## src/rtl/lfsr_pkg.sv

```systemverilog
// Shared types for the parametrised LFSR engine.
// The mode enum selects Fibonacci or Galois feedback.
package lfsr_pkg;

    typedef enum logic {
        LFSR_FIB = 1'b0,
        LFSR_GAL = 1'b1
    } lfsr_mode_e;

    // XOR-reduce of the tapped bits, used as the Fibonacci feedback bit
    function automatic logic tap_parity(input logic [63:0] masked);
        tap_parity = ^masked;
    endfunction

endpackage

```

## src/rtl/lfsr_step.sv

```systemverilog
// One combinational LFSR shift, Fibonacci or Galois.
// The top chains STEPS copies to apply several shifts per advance.
module lfsr_step
    import lfsr_pkg::*;
#(
    parameter int WIDTH = 16
) (
    input  logic [WIDTH-1:0] s,
    input  logic [WIDTH-1:0] taps,
    input  lfsr_mode_e       mode,
    output logic [WIDTH-1:0] s_next
);

    logic             fib_fb_s;
    logic             msb_s;
    logic [63:0]      masked_s;

    // Next-state selection for the captured feedback structure
    always_comb begin
        masked_s               = 64'd0;
        masked_s[WIDTH-1:0]    = taps & s;
        fib_fb_s               = tap_parity(masked_s);
        msb_s                  = s[WIDTH-1];
        case (mode)
            LFSR_FIB: s_next = {s[WIDTH-2:0], fib_fb_s};
            LFSR_GAL: s_next = {s[WIDTH-2:0], 1'b0} ^ (taps & {WIDTH{msb_s}});
            default:  s_next = {s[WIDTH-2:0], fib_fb_s};
        endcase
    end

endmodule

```

## src/rtl/lfsr_multi.sv

```systemverilog
// Parametrised multi-step LFSR with seed-return detection, all-zero
// lockup detection/recovery and a saturating advance counter.
module lfsr_multi
    import lfsr_pkg::*;
#(
    parameter int WIDTH        = 16,
    parameter int STEPS        = 1,
    parameter int COUNT_W      = 32,
    parameter int AUTO_RECOVER = 1
) (
    input  logic               clk,
    input  logic               rst,
    input  logic               reinit,
    input  logic               advance,
    input  lfsr_mode_e         mode,
    input  logic [WIDTH-1:0]   taps,
    input  logic [WIDTH-1:0]   initial_state,
    output logic [STEPS-1:0]   out_bits,
    output logic [WIDTH-1:0]   out_state,
    output logic [COUNT_W-1:0] count,
    output logic               wrapped,
    output logic               lockup
);

    logic [WIDTH-1:0]   state_r;
    logic [WIDTH-1:0]   seed_r;
    logic [WIDTH-1:0]   taps_r;
    lfsr_mode_e         mode_r;
    logic [COUNT_W-1:0] count_r;
    logic [STEPS-1:0]   bits_r;
    logic               wrapped_r;

    logic [WIDTH-1:0]   chain_s [0:STEPS];
    logic [STEPS-1:0]   bits_s;
    logic [WIDTH-1:0]   recover_s;
    logic [COUNT_W-1:0] count_next_s;

    assign chain_s[0] = state_r;

    for (genvar k = 0; k < STEPS; k++) begin : g_step
        lfsr_step #(.WIDTH(WIDTH)) u_step (
            .s      (chain_s[k]),
            .taps   (taps_r),
            .mode   (mode_r),
            .s_next (chain_s[k+1])
        );
        assign bits_s[k] = chain_s[k+1][0];
    end

    // Recovery target and saturating counter increment
    always_comb begin
        recover_s    = state_r;
        count_next_s = count_r;
        if (AUTO_RECOVER != 0) begin
            recover_s = (seed_r != {WIDTH{1'b0}}) ? seed_r : WIDTH'(1);
        end else begin
            recover_s = {WIDTH{1'b0}};
        end
        if (count_r != {COUNT_W{1'b1}}) begin
            count_next_s = count_r + COUNT_W'(1);
        end else begin
            count_next_s = count_r;
        end
    end

    // Load / advance / hold sequencing of all state
    always_ff @(posedge clk) begin
        if (rst || reinit) begin
            state_r   <= initial_state;
            seed_r    <= initial_state;
            taps_r    <= taps;
            mode_r    <= mode;
            count_r   <= {COUNT_W{1'b0}};
            bits_r    <= {STEPS{1'b0}};
            wrapped_r <= 1'b0;
        end else if (advance) begin
            count_r <= count_next_s;
            if (state_r == {WIDTH{1'b0}}) begin
                // Zero is a fixed point of every LFSR; only the recovery mux can leave it
                state_r   <= recover_s;
                bits_r    <= {STEPS{1'b0}};
                wrapped_r <= 1'b0;
            end else begin
                state_r   <= chain_s[STEPS];
                bits_r    <= bits_s;
                wrapped_r <= (chain_s[STEPS] == seed_r);
            end
        end else begin
            wrapped_r <= 1'b0;
        end
    end

    assign out_state = state_r;
    assign out_bits  = bits_r;
    assign count     = count_r;
    assign wrapped   = wrapped_r;
    assign lockup    = (state_r == {WIDTH{1'b0}});

endmodule
```

## config.mk

```make
export PLATFORM = ihp-sg13g2
export DESIGN_NAME = lfsr_multi
export DESIGN_NICKNAME = d
export VERILOG_FILES = /design/src/rtl/lfsr_pkg.sv /design/src/rtl/lfsr_step.sv /design/src/rtl/lfsr_multi.sv
export SDC_FILE = /design/constraint.sdc
export NUM_CORES = 1
export LEC_CHECK = 0
export BUFFER_PORTS_ARGS = -buffer_cell sg13g2_buf_2
export CAP_MARGIN = 10
export CORE_MARGIN = 22
export CORE_UTILIZATION = 56
export DETAILED_ROUTE_END_ITERATION = 6
export PLACE_DENSITY_LB_ADDON = 0.05
export SYNTH_ARGS = -nofsm -noshare
export SYNTH_HDL_FRONTEND = slang
export SYNTH_SLANG_ARGS = --single-unit
```

## constraint.sdc

```tcl
create_clock -name clk -period 2.24 [get_ports clk]
set_clock_uncertainty 0.2 [all_clocks]
set_input_delay 0.336 -clock clk [delete_from_list [all_inputs] [get_ports clk]]
set_output_delay 0.336 -clock clk [all_outputs]
set_load 0.1 [all_outputs]
```

Word-level counts from Yosys, hierarchy flattened
Index checks and enable logic that the tools add are counted.
{"block": "op_classes", "add_sub_neg": 1, "multipliers": 0, "div": 0, "magnitude_cmp": 0, "n_eq_ne": 2, "shift": 0, "mux": 6, "bitwise_logic": 5, "reduce_logical": 7}
{"operator": "16-bit two-way mux", "n": 4}
{"operator": "64-bit XOR reduction", "n": 1}
{"operator": "32-bit by 1-bit adder with 32-bit output (second input constant)", "n": 1}
{"operator": "16-bit bitwise AND", "n": 2}
{"operator": "32-bit != test (second input constant)", "n": 1}
{"operator": "16-bit case mux with 2 select lines", "n": 1}
{"operator": "16-bit == test", "n": 1}
{"operator": "16-bit logical NOT", "n": 1}
{"operator": "16-bit nonzero test", "n": 1}
{"operator": "16-bit XOR", "n": 1}
{"operator": "3-bit OR reduction", "n": 1}
{"operator": "1-bit inverter", "n": 2}
{"operator": "2-bit AND reduction", "n": 1}
{"operator": "2-bit nonzero test", "n": 1}
{"operator": "1-bit logical OR", "n": 1}
{"operator": "1-bit two-way mux", "n": 1}
{"block": "totals", "reg_bits": 83, "latch_bits": 0, "ramBits": 0, "romBits": 0, "in_bits": 37, "out_inout_bits": 51, "wordCells": 28, "mem_count": 0}

Depth between registers and ports, before layout
Gate-level depths: netlist of the first run.
{"block": "logic_depth", "depth_word": 6, "depth_mapped": 10}

Hierarchy
A second synthesis of the first run with hierarchy kept.
{"block": "unflattened", "cells_unflattened": 531, "area_unflattened_um2": 8747.2}
{"module": "lfsr_multi", "instances": 1, "cells_per_inst": 465, "area_per_inst_um2": 8001.5, "seq_area_each_um2": 4066.1}
{"module": "lfsr_step", "instances": 1, "cells_per_inst": 66, "area_per_inst_um2": 745.7, "seq_area_each_um2": 0.0}

Worst setup path before layout of the first run
OpenSTA, ideal clock, no wires.
{"block": "synth_path", "path_kind": "register to register", "start": "register count_r[1] (netlist: count[1])", "end": "register count_r[30] (netlist: count[30])", "arrival_time_ns": 1.840, "required_ns": 1.914, "setup_slack_ns": 0.074, "path_stages_with_launch": 10, "path_buffers": 1, "path_cell_list": "dfrbpq_1 -> and4_2 -> and4_1 -> buf_8 -> nand3_1 -> nand2b_2 -> nor3_2 -> nor2b_2 -> and4_1 -> nor3_2"}
{"block": "synth_between", "elab_chain_len": 2}
{"item": "start: declaration", "line": "lfsr_multi.sv:29", "source": "logic [COUNT_W-1:0] count_r;"}
{"item": "start signal: assignment", "line": "lfsr_multi.sv:73", "source": "count_r <= {COUNT_W{1'b0}};"}
{"item": "start signal: assignment", "line": "lfsr_multi.sv:77", "source": "count_r <= count_next_s;"}
{"item": "branches (longest 2 deep; another with 32-bit by 1-bit adder with 32-bit output)"}
Several ways; the timed one is not identified.
A chain may end at the register's enable or synchronous reset.

Worst setup path in the final report of the first run
Same ends and word-level chain as after synthesis.

==> results.md, run 1 <==
* Well Taps at 0
* Number of setup violations in the final report at 0
* Share of final-layout standard cells stronger than drive strength 1 at 16.4%
* Total Wirelength at 16.0 mm
* Dominant register cell in the synthesized netlist: sg13g2_dfrbpq_1
* Chip Height at 164 um
* Post-layout minimum cycle time at 1990 ps
* DRC violations left at 0
* Min setup slack post-route at 251 ps
* Total die area at 26900 sq um
* Share of the synthesized area in the top cell type at 50.5%
* CP Launch Type: flop
* Max rail drop VDD at 4.94 mV
* Sequential fraction of design power at 59.8%
* Internal power consumption at 2.82 mW
* Gate Count Post-Synth at 471
* Violated checks: fanout limit
* Setup slack after placement at 275 ps
* Mean area per synthesized cell at 17.1 sq um
* CTS Root Buffer Type: sg13g2_buf_4
* Number of vias after detailed routing at 3737
* Slew at the pin closest to its max-slew limit at 327 ps
* Setup repair after global routing missed its margin: false
* GRT Total Usage at 8.51%
* Clock tree buffer depth at 2
* Cell types with the largest area share after synthesis: sg13g2_dfrbpq_1, sg13g2_xor2_1, sg13g2_xnor2_1
* Clock network fraction of total power at 26.7%
* Cell leakage power at 284 nW
* Highest achievable clock rate at 503 MHz
* Final total negative setup slack at 0 ps
* Switching Fraction at 20.8%
* H-tree Lvls at 4
* DP Wirelength at 12.3 mm
* Multiplexer share of the synthesized area at 3.83%
* Site row count at 31
* Remaining number of nets flagged by the antenna check after routing at 0
* Clock transition at the registers of the reported paths at 40 ps
* Path type of the worst setup path: flop to flop
* Endpoints failing hold at 0
* Relative area change from synthesis to final layout at 29.7%
* Number of buffers inserted during clock tree synthesis at 17
* Status: finished, violations left
* Worst relative slew slack at 87.0%
* Post-synthesis share of cell area spent on xor and xnor gates at 14.4%
* Basic-gate share of the synthesized area counting and, or, nand and nor cells at 20.1%
* Share of the synthesized area in compound gates (AO/OA/AOI/OAI) at 7.22%
* Number of vias per cell at 5.28
* Synthesis Warnings at 1
* Pwr per Cell Area at 342 nW/um^2
* Starting density of the core at 57.5%
* Nets@finish at 734
* Most frequent cell after synthesis: sg13g2_dfrbpq_1
* Switching power at 0.744 mW
* Hold Crit Depth at 3
* Hold/Removal Path Class: primary input to flop
* Number of top-level pins at 88
* Largest area contributor in the synthesized netlist: sg13g2_dfrbpq_1
* Most frequent cells after synthesis: sg13g2_dfrbpq_1, sg13g2_nand2_1, sg13g2_o21ai_1, sg13g2_xor2_1, sg13g2_xnor2_1
* Via count of the first global-routing pass at 3952
* Max Transition Viols Final at 0
* FF-to-FF path depth at 8
* Final routed wire length divided by cell count at 22.6 um
* Placement-stage cell area at 9430 sq um
* Routability congestion estimate at 0.521
* Max-cap check violation count at 0
* Endpoint class of the critical path: flop
* Main combinational cell family by area after synthesis: simple AND/OR/NAND/NOR gates
* Chip width at 164 um
* First-pass GRT wire length at 25.6 mm
* Data required time at the worst endpoint at 2260 ps
* Distinct cell type count after synthesis at 31
* Overflow left after global routing at 0
* Later-pin clock latency in the skew report at 340 ps
* Initial DRC Count at 207
* Max-fanout violation count at 1
* Seq/Total Area, Yosys at 50.5%
* First-pass DRT Iterations at 4
* Diode count at 0
* Initial antenna violation count at 0
* Number of buffers inserted by port buffering at 87
* Number of flip-flops and latches in the synthesized netlist at 83
* Core box area at 14000 sq um
* Clock sink total at 83
* Fin crit share at 88.8%
* Combinational Power Share at 13.5%
* CP Max Fanout at 6
* Largest net degree at the start of global routing at 17
* Post-CTS Setup Bufs at 0
* Number of gates resized after CTS at 0
* Post-layout power at 3.57 mW
* CTS tree: built
* Summed instance area of the synthesized netlist at 8050 sq um
* Non-Filler Cell Area, Final at 10400 sq um
* Critical Path AT at 2010 ps
==> what timing repair did <==
action,CTS,global route
hold buffers,33,0
endpoints found under the hold margin,49,0
endpoints found under the setup margin,0,0
==> cell families (layout without fill, tap and decap cells) <==
logic type	count (synthesis)	after routing
xor gates and xnor gates	80	80
DFF	83	83
other	1	83
muxes	17	17
AOI/OAI and AO/OA	64	64
buffers and inverters	41	196
and+or+nand+nor	185	185
==> cell usage in the layout, fill, tap and decap left out, types with 6 or more instances in the layout <==
cell	instances
sg13g2_tiehi	83
sg13g2_a21oi_1	12
sg13g2_xor2_1	41
sg13g2_and4_1	6
sg13g2_buf_8	16
sg13g2_mux2_1	17
sg13g2_inv_1	32
sg13g2_nand2_1	75
sg13g2_xnor2_1	39
sg13g2_dfrbpq_1	83
sg13g2_nor4_1	12
sg13g2_nor2_1	34
sg13g2_buf_1	24
sg13g2_buf_2	90
sg13g2_o21ai_1	52
sg13g2_nand3_1	24
sg13g2_nand4_1	9
sg13g2_dlygate4sd3_1	33
==> area by class of cell <==
cell class              instances  area, sq um
multi-input cells             346         3670
fillers                       648         3570
inverters                      19          103
flip-flops and latches         83         4070
repair buffers                147         1530
clock inverters                13         70.8
tie cells                      83          602
clock buffers                  17          392
==> path summary, 6_finish.rpt <==
| check | start | endpoint | slack [ps] |
|---|---|---|---|
| worst min register to register | count[28] | count[28] | 110 |
| worst min-delay path | advance | out_bits | 50 |
| worst max register to register | count[1] | count[30] | 250 |
| worst max-delay path | count[1] | count[30] | 250 |
==> power groups by stage <==
| stage | combinational [mW] | sequential, mW | clock, mW |
|---|---|---|---|
| after global routing | 0.528 | 2.14 | 1.03 |
| after CTS | 0.482 | 2.13 | 0.980 |
| final | 0.482 | 2.13 | 0.953 |
| after floorplan | 0.248 | 2.23 | 0 |
| after global placement | 0.438 | 2.15 | 0 |
| after detailed placement | 0.445 | 2.15 | 0 |
==> metrics by stage <==
step	instances	util, %	hold WS, ps
floorplan	553	-	103
global placement	645	67.3	104
detailed placement	645	67.3	102
CTS	708	74.5	33.9
global route	708	74.5	34.0
finish	708	74.5	50.2
==> flip-flops by register name (all words and copies together), names as in the netlist <==
name and flops:
seed_r 16, mode_r 1, out_bits 1, taps_r 16, wrapped 1, count 32, out_state 16
==> per-layer routing <==
layer	track usage, %	vias up	wire, um
Metal5	0	-	0
Metal4	0	0	542
Metal3	12.5	82	6660
Metal2	22.8	1633	8780
Metal1	-	2022	-
==> critical path, cell delays in order (launching register included) <==
cell	delay, ps
sg13g2_dfrbpq_1	230
sg13g2_and4_2	230
sg13g2_and4_1	230
sg13g2_nand3_1	210
sg13g2_nand2b_2	220
sg13g2_nor3_2	150
sg13g2_nor2b_2	170
sg13g2_and4_1	190
sg13g2_nor3_2	40
(Power assumes the default switching activity.)
==> run 2: changes to the inputs <==
- CELL_PAD_IN_SITES_DETAIL_PLACEMENT: not set -> 1
- CELL_PAD_IN_SITES_GLOBAL_PLACEMENT: not set -> 1
- CORE_UTILIZATION: 56 -> 45
==> results.md, run 2 (same netlist as run 1, synthesis figures left out) <==
* Max Transition Viols Final at 0
* Total Wirelength at 17.3 mm
* Clock tree buffer depth at 2
* Later-pin clock latency in the skew report at 330 ps
* CTS Root Buffer Type: sg13g2_buf_4
* Critical Path Slowest Stage Cell: sg13g2_and4_1
* Internal power consumption at 2.82 mW
* Number of vias per cell at 5.21
* Max rail drop VDD at 6.95 mV
* Total die area at 31600 sq um
* Chip Height at 178 um
* FF-to-FF path depth at 9
* CP Launch Type: flop
* Final total negative setup slack at 0 ps
* Worst relative slew slack at 86.7%
* Final routed wire length divided by cell count at 24.3 um
* Top delay family on crit path: simple AND/OR/NAND/NOR gates
* Setup repair after global routing missed its margin: false
* Critical Path AT at 1440 ps
* Data required time at the worst endpoint at 1700 ps
* Pwr per Cell Area at 343 nW/um^2
* H-tree Lvls at 4
* Diode count at 0
* Number of vias after detailed routing at 3696
* Via count of the first global-routing pass at 4101
* CTS tree: built
* Min setup slack post-route at 267 ps
* First-pass GRT wire length at 27.1 mm
* DRC violations left at 0
* Nets@finish at 736
* Endpoints failing hold at 0
* Violated checks: fanout limit
* Clock network fraction of total power at 26.8%
* Stages on the worst setup path at 3
* Share of final-layout standard cells stronger than drive strength 1 at 16.2%
* Slew at the pin closest to its max-slew limit at 334 ps
* Number of buffers inserted during clock tree synthesis at 17
* Starting density of the core at 45.6%
* CP Max Fanout at 8
* Clock transition at the registers of the reported paths at 30 ps
* Remaining number of nets flagged by the antenna check after routing at 0
* Initial DRC Count at 116
* Critical path's largest stage delay at 340 ps
* Switching power at 0.763 mW
* Post-layout minimum cycle time at 1970 ps
* Clock sink total at 83
* Flip-flop count of the largest register, all copies and words added at 32
* Max-fanout violation count at 1
* Sequential fraction of design power at 59.6%
* First-pass DRT Iterations at 4
* Fin crit share at 88.1%
* Relative area change from synthesis to final layout at 29.8%
* Switching Fraction at 21.3%
* Routability congestion estimate at 0.522
* Endpoint class of the critical path: output pin
* Hold/Removal Path Class: primary input to flop
* Well Taps at 0
* Path type of the worst setup path: flop to output pin
* Status: finished, violations left
* GRT Total Usage at 7.62%
* Setup slack after placement at 338 ps
* Number of top-level pins at 88
* Chip width at 178 um
* Ordered list of cells on the worst path: nor4_1 > and4_1 > buf_2
* Bufs and invs on worst path at 1
* Hold Crit Depth at 3
* Most used cells in the layout excluding fill and tap cells: sg13g2_buf_2, sg13g2_dfrbpq_1, sg13g2_tiehi, sg13g2_nand2_1, sg13g2_o21ai_1
* Largest net degree at the start of global routing at 17
* Number of buffers inserted by port buffering at 87
* Initial antenna violation count at 0
* Core box area at 17700 sq um
* Site row count at 35
* Highest achievable clock rate at 507 MHz
* DP Wirelength at 13.7 mm
* Number of setup violations in the final report at 0
* Cell leakage power at 446 nW
* Overflow left after global routing at 0
* Combinational Power Share at 13.6%
* Most common cell after layout, fill and taps aside: sg13g2_buf_2
* Max-cap check violation count at 0
-- run 2: cell count changes in the layout (fill, tap and decap cells not counted), sizes merged --
| cell | delta |
|---|---|
| buf | +2 |
-- run 2: repair_timing --
item	4_1_cts	5_1_grt
setup buffers	0	0
hold endpoints to repair	45	0
hold buffers	33	0
gates resized for setup	0	0
-- run 2: per-layer routing --
metal   track usage, %  up-vias  routed length [um]
Metal3            11.5       16                7230
Metal1               -     2020                   -
Metal2            20.0     1660               10000
Metal5               0        -                   0
Metal4               0        0                  57
-- run 2: cell type report --
cell class,count,area (sq um)
clock buffers,17,392
clock inverters,13,70.8
fillers,1164,7210
inverters,19,103
multi-input cells,346,3670
flip-flops and latches,83,4070
tie cells,83,602
repair buffers,149,1540
-- run 2: power by group through the flow --
stage / Sequential [mW] / Clock [mW] / Combinational (mW)
after floorplan: 2.23 / 0 / 0.248
after global placement: 2.16 / 0 / 0.441
after detailed placement: 2.16 / 0 / 0.451
after CTS: 2.14 / 0.988 / 0.489
after global routing: 2.15 / 1.05 / 0.530
final: 2.14 / 0.961 / 0.488
-- run 2: per-stage QoR --
step | power (mW) | cells | utilization (%) | area, sq um | hold slack [ps]
after global routing | 3.72 | 710 | 59.2 | 10400 | 60.0
after CTS | 3.62 | 710 | 59.2 | 10400 | 39.2
after floorplan | 2.48 | 553 | - | 8640 | 103
after detailed placement | 2.61 | 647 | 53.5 | 9440 | 107
final | 3.59 | 710 | 59.2 | 10400 | 47.5
after global placement | 2.60 | 647 | 53.5 | 9440 | 102
-- run 2: tightest hold or removal path, cell delays in order --
cell and delay (ps):
sg13g2_buf_2 100, sg13g2_a21oi_1 80, sg13g2_nor2_1 30
-- run 2: final timing paths --
kind / start / to / slack, ps
max: out_state[0] / lockup / 270
min: advance / out_bits / 50
max reg2reg: count[16] / count[5] / 290
min reg2reg: count[26] / count[26] / 110
==> run 3: changes to the inputs <==
- CORE_ASPECT_RATIO: not set -> 0.6
- CORE_UTILIZATION: 45 -> 48
- clock period: 2.24 -> 2.3 ns (I/O delays scaled with it)
==> results.md, run 3 (same netlist as run 1, synthesis figures left out) <==
* Area occupied by multi-input gates at 3670 sq um
* Top delay family on crit path: simple AND/OR/NAND/NOR gates
* Remaining number of nets flagged by the antenna check after routing at 0
* Fin crit share at 91.8%
* Via count of the first global-routing pass at 4108
* Core box area at 16400 sq um
* Combinational Power Share at 11.1%
* CTS tree: built
* Highest achievable clock rate at 473 MHz
* Clock sink total at 83
* Status: finished, violations left
* Initial DRC Count at 216
* Relative area change from synthesis to final layout at 27.6%
* Pwr per Cell Area at 398 nW/um^2
* Max rail drop VDD at 6.85 mV
* Hold bufs inserted after CTS at 1
* Nets@finish at 702
* Timing startpoint of the critical path: count[18]
* Worst relative slew slack at 85.8%
* Cell leakage power at 377 nW
* Chip width at 211 um
* Number of buffers inserted by port buffering at 87
* Hold/Removal Path Class: primary input to flop
* Initial antenna violation count at 0
* Max-fanout violation count at 1
* Largest net degree at the start of global routing at 17
* Number of top-level pins at 88
* Internal power consumption at 3.24 mW
* Overflow left after global routing at 0
* CP Launch Type: flop
* Bufs and invs on worst path at 1
* Filler cells at 1083
* Endpoints failing hold at 0
* Endpoint class of the critical path: flop
* Total die area at 30500 sq um
* CTS Root Buffer Type: sg13g2_buf_8
* Diode count at 0
* CP dominant cell by count: sg13g2_nand4_1
* Max-cap check violation count at 0
* Setup slack of the most critical reg-to-reg path at 190 ps
* Flip-flop count of the largest register, all copies and words added at 32
* Slew at the pin closest to its max-slew limit at 356 ps
* Chip Height at 144 um
* Final cell count without fillers at 676
* Post-CTS Setup Bufs at 0
* Total Wirelength at 19.2 mm
* Ordered list of cells on the worst path: and4_1 > nand3_1 > nor4_2 > nand4_1 > and2_1 > buf_1 > nand4_1 > xor2_1 > nor2_1
* First-pass DRT Iterations at 4
* Switching power at 0.849 mW
* Clock tree buffer depth at 2
* Well Taps at 0
* Number of vias after detailed routing at 3699
* Critical path's largest stage delay at 300 ps
* Min Hold Slack at 23.4 ps
* Site row count at 26
* Max Transition Viols Final at 0
* Most used cells in the layout excluding fill and tap cells: sg13g2_buf_2, sg13g2_dfrbpq_1, sg13g2_tiehi, sg13g2_nand2_1, sg13g2_o21ai_1
* Most common cell after layout, fill and taps aside: sg13g2_buf_2
* Number of vias per cell at 5.47
* CP Max Fanout at 8
* Number of buffers inserted during clock tree synthesis at 17
* Later-pin clock latency in the skew report at 300 ps
* R2R Path Start: count[18]
* Number of gates resized after CTS at 0
* DP Wirelength at 15.4 mm
* Data required time at the worst endpoint at 2280 ps
* Clock network fraction of total power at 37.7%
* Routability congestion estimate at 0.522
* Setup repair after global routing missed its margin: false
* Switching Fraction at 20.8%
* DRC violations left at 0
* Violated checks: fanout limit
* Path type of the worst setup path: flop to flop
* Final total negative setup slack at 0 ps
* Critical Path Slowest Stage Cell: sg13g2_nand3_1
* Number of setup violations in the final report at 0
* Final routed wire length divided by cell count at 28.4 um
* Share of final-layout standard cells stronger than drive strength 1 at 17.0%
* Post-layout minimum cycle time at 2110 ps
* GRT Total Usage at 8.58%
* Sequential fraction of design power at 51.1%
* Source of the worst hold timing path: initial_state[9]
* Critical Path AT at 2090 ps
* Cells after DPL at 645
* Starting density of the core at 49.0%
* First-pass GRT wire length at 29.4 mm
* Area taken by flip-flops and latches at 4070 sq um
* H-tree Lvls at 4
* Clock transition at the registers of the reported paths at 30 ps
## run 3: layer usage
layer / vias up / wire, um / track usage (%)
Metal5: - / 0 / 0
Metal4: 0 / 226 / 0.0145
Metal3: 34 / 9400 / 15.0
Metal2: 1704 / 9570 / 19.8
Metal1: 1961 / - / -
## run 3: power groups by stage
stage / registers [mW] / logic [mW] / clock network (mW)
2_1_floorplan: 2.18 / 0.242 / 0
6_report: 2.09 / 0.456 / 1.54
3_3_place_gp: 2.10 / 0.436 / 0
5_1_grt: 2.10 / 0.494 / 1.62
3_5_place_dp: 2.11 / 0.447 / 0
4_1_cts: 2.09 / 0.453 / 1.57
## run 3: layout make-up
class | count | share of cell area, %
tie cells | 83 | 5.87
flip-flops and latches | 83 | 39.6
inverters | 19 | 1.01
clock inverters | 13 | 0.689
multi-input cells | 346 | 35.7
clock buffers | 17 | 7.30
repair buffers | 115 | 9.79
## run 3: worst paths after layout
path                                     end  cells past startpoint
worst min-delay path            out_state[9]                      3
worst min register to register     count[26]                      2
worst max register to register      count[3]                      9
worst max-delay path                count[3]                      9
## run 3: stage by stage
step           util [%]  power (mW)  setup WS [ps]  instance area (sq um)
2_1_floorplan         -        2.42            134                   8640
3_3_place_gp       57.4        2.54            348                   9430
3_5_place_dp       57.4        2.55            209                   9430
4_1_cts            62.5        4.11            173                  10300
5_1_grt            62.5        4.22           38.9                  10300
6_report           62.5        4.09            188                  10300
## run 3: worst register-to-register path: stages, from the launching register on
cell	delay (ps)
sg13g2_dfrbpq_1	230
sg13g2_and4_1	270
sg13g2_nand3_1	310
sg13g2_nor4_2	260
sg13g2_nand4_1	160
sg13g2_and2_1	150
sg13g2_buf_1	160
sg13g2_nand4_1	100
sg13g2_xor2_1	130
sg13g2_nor2_1	40
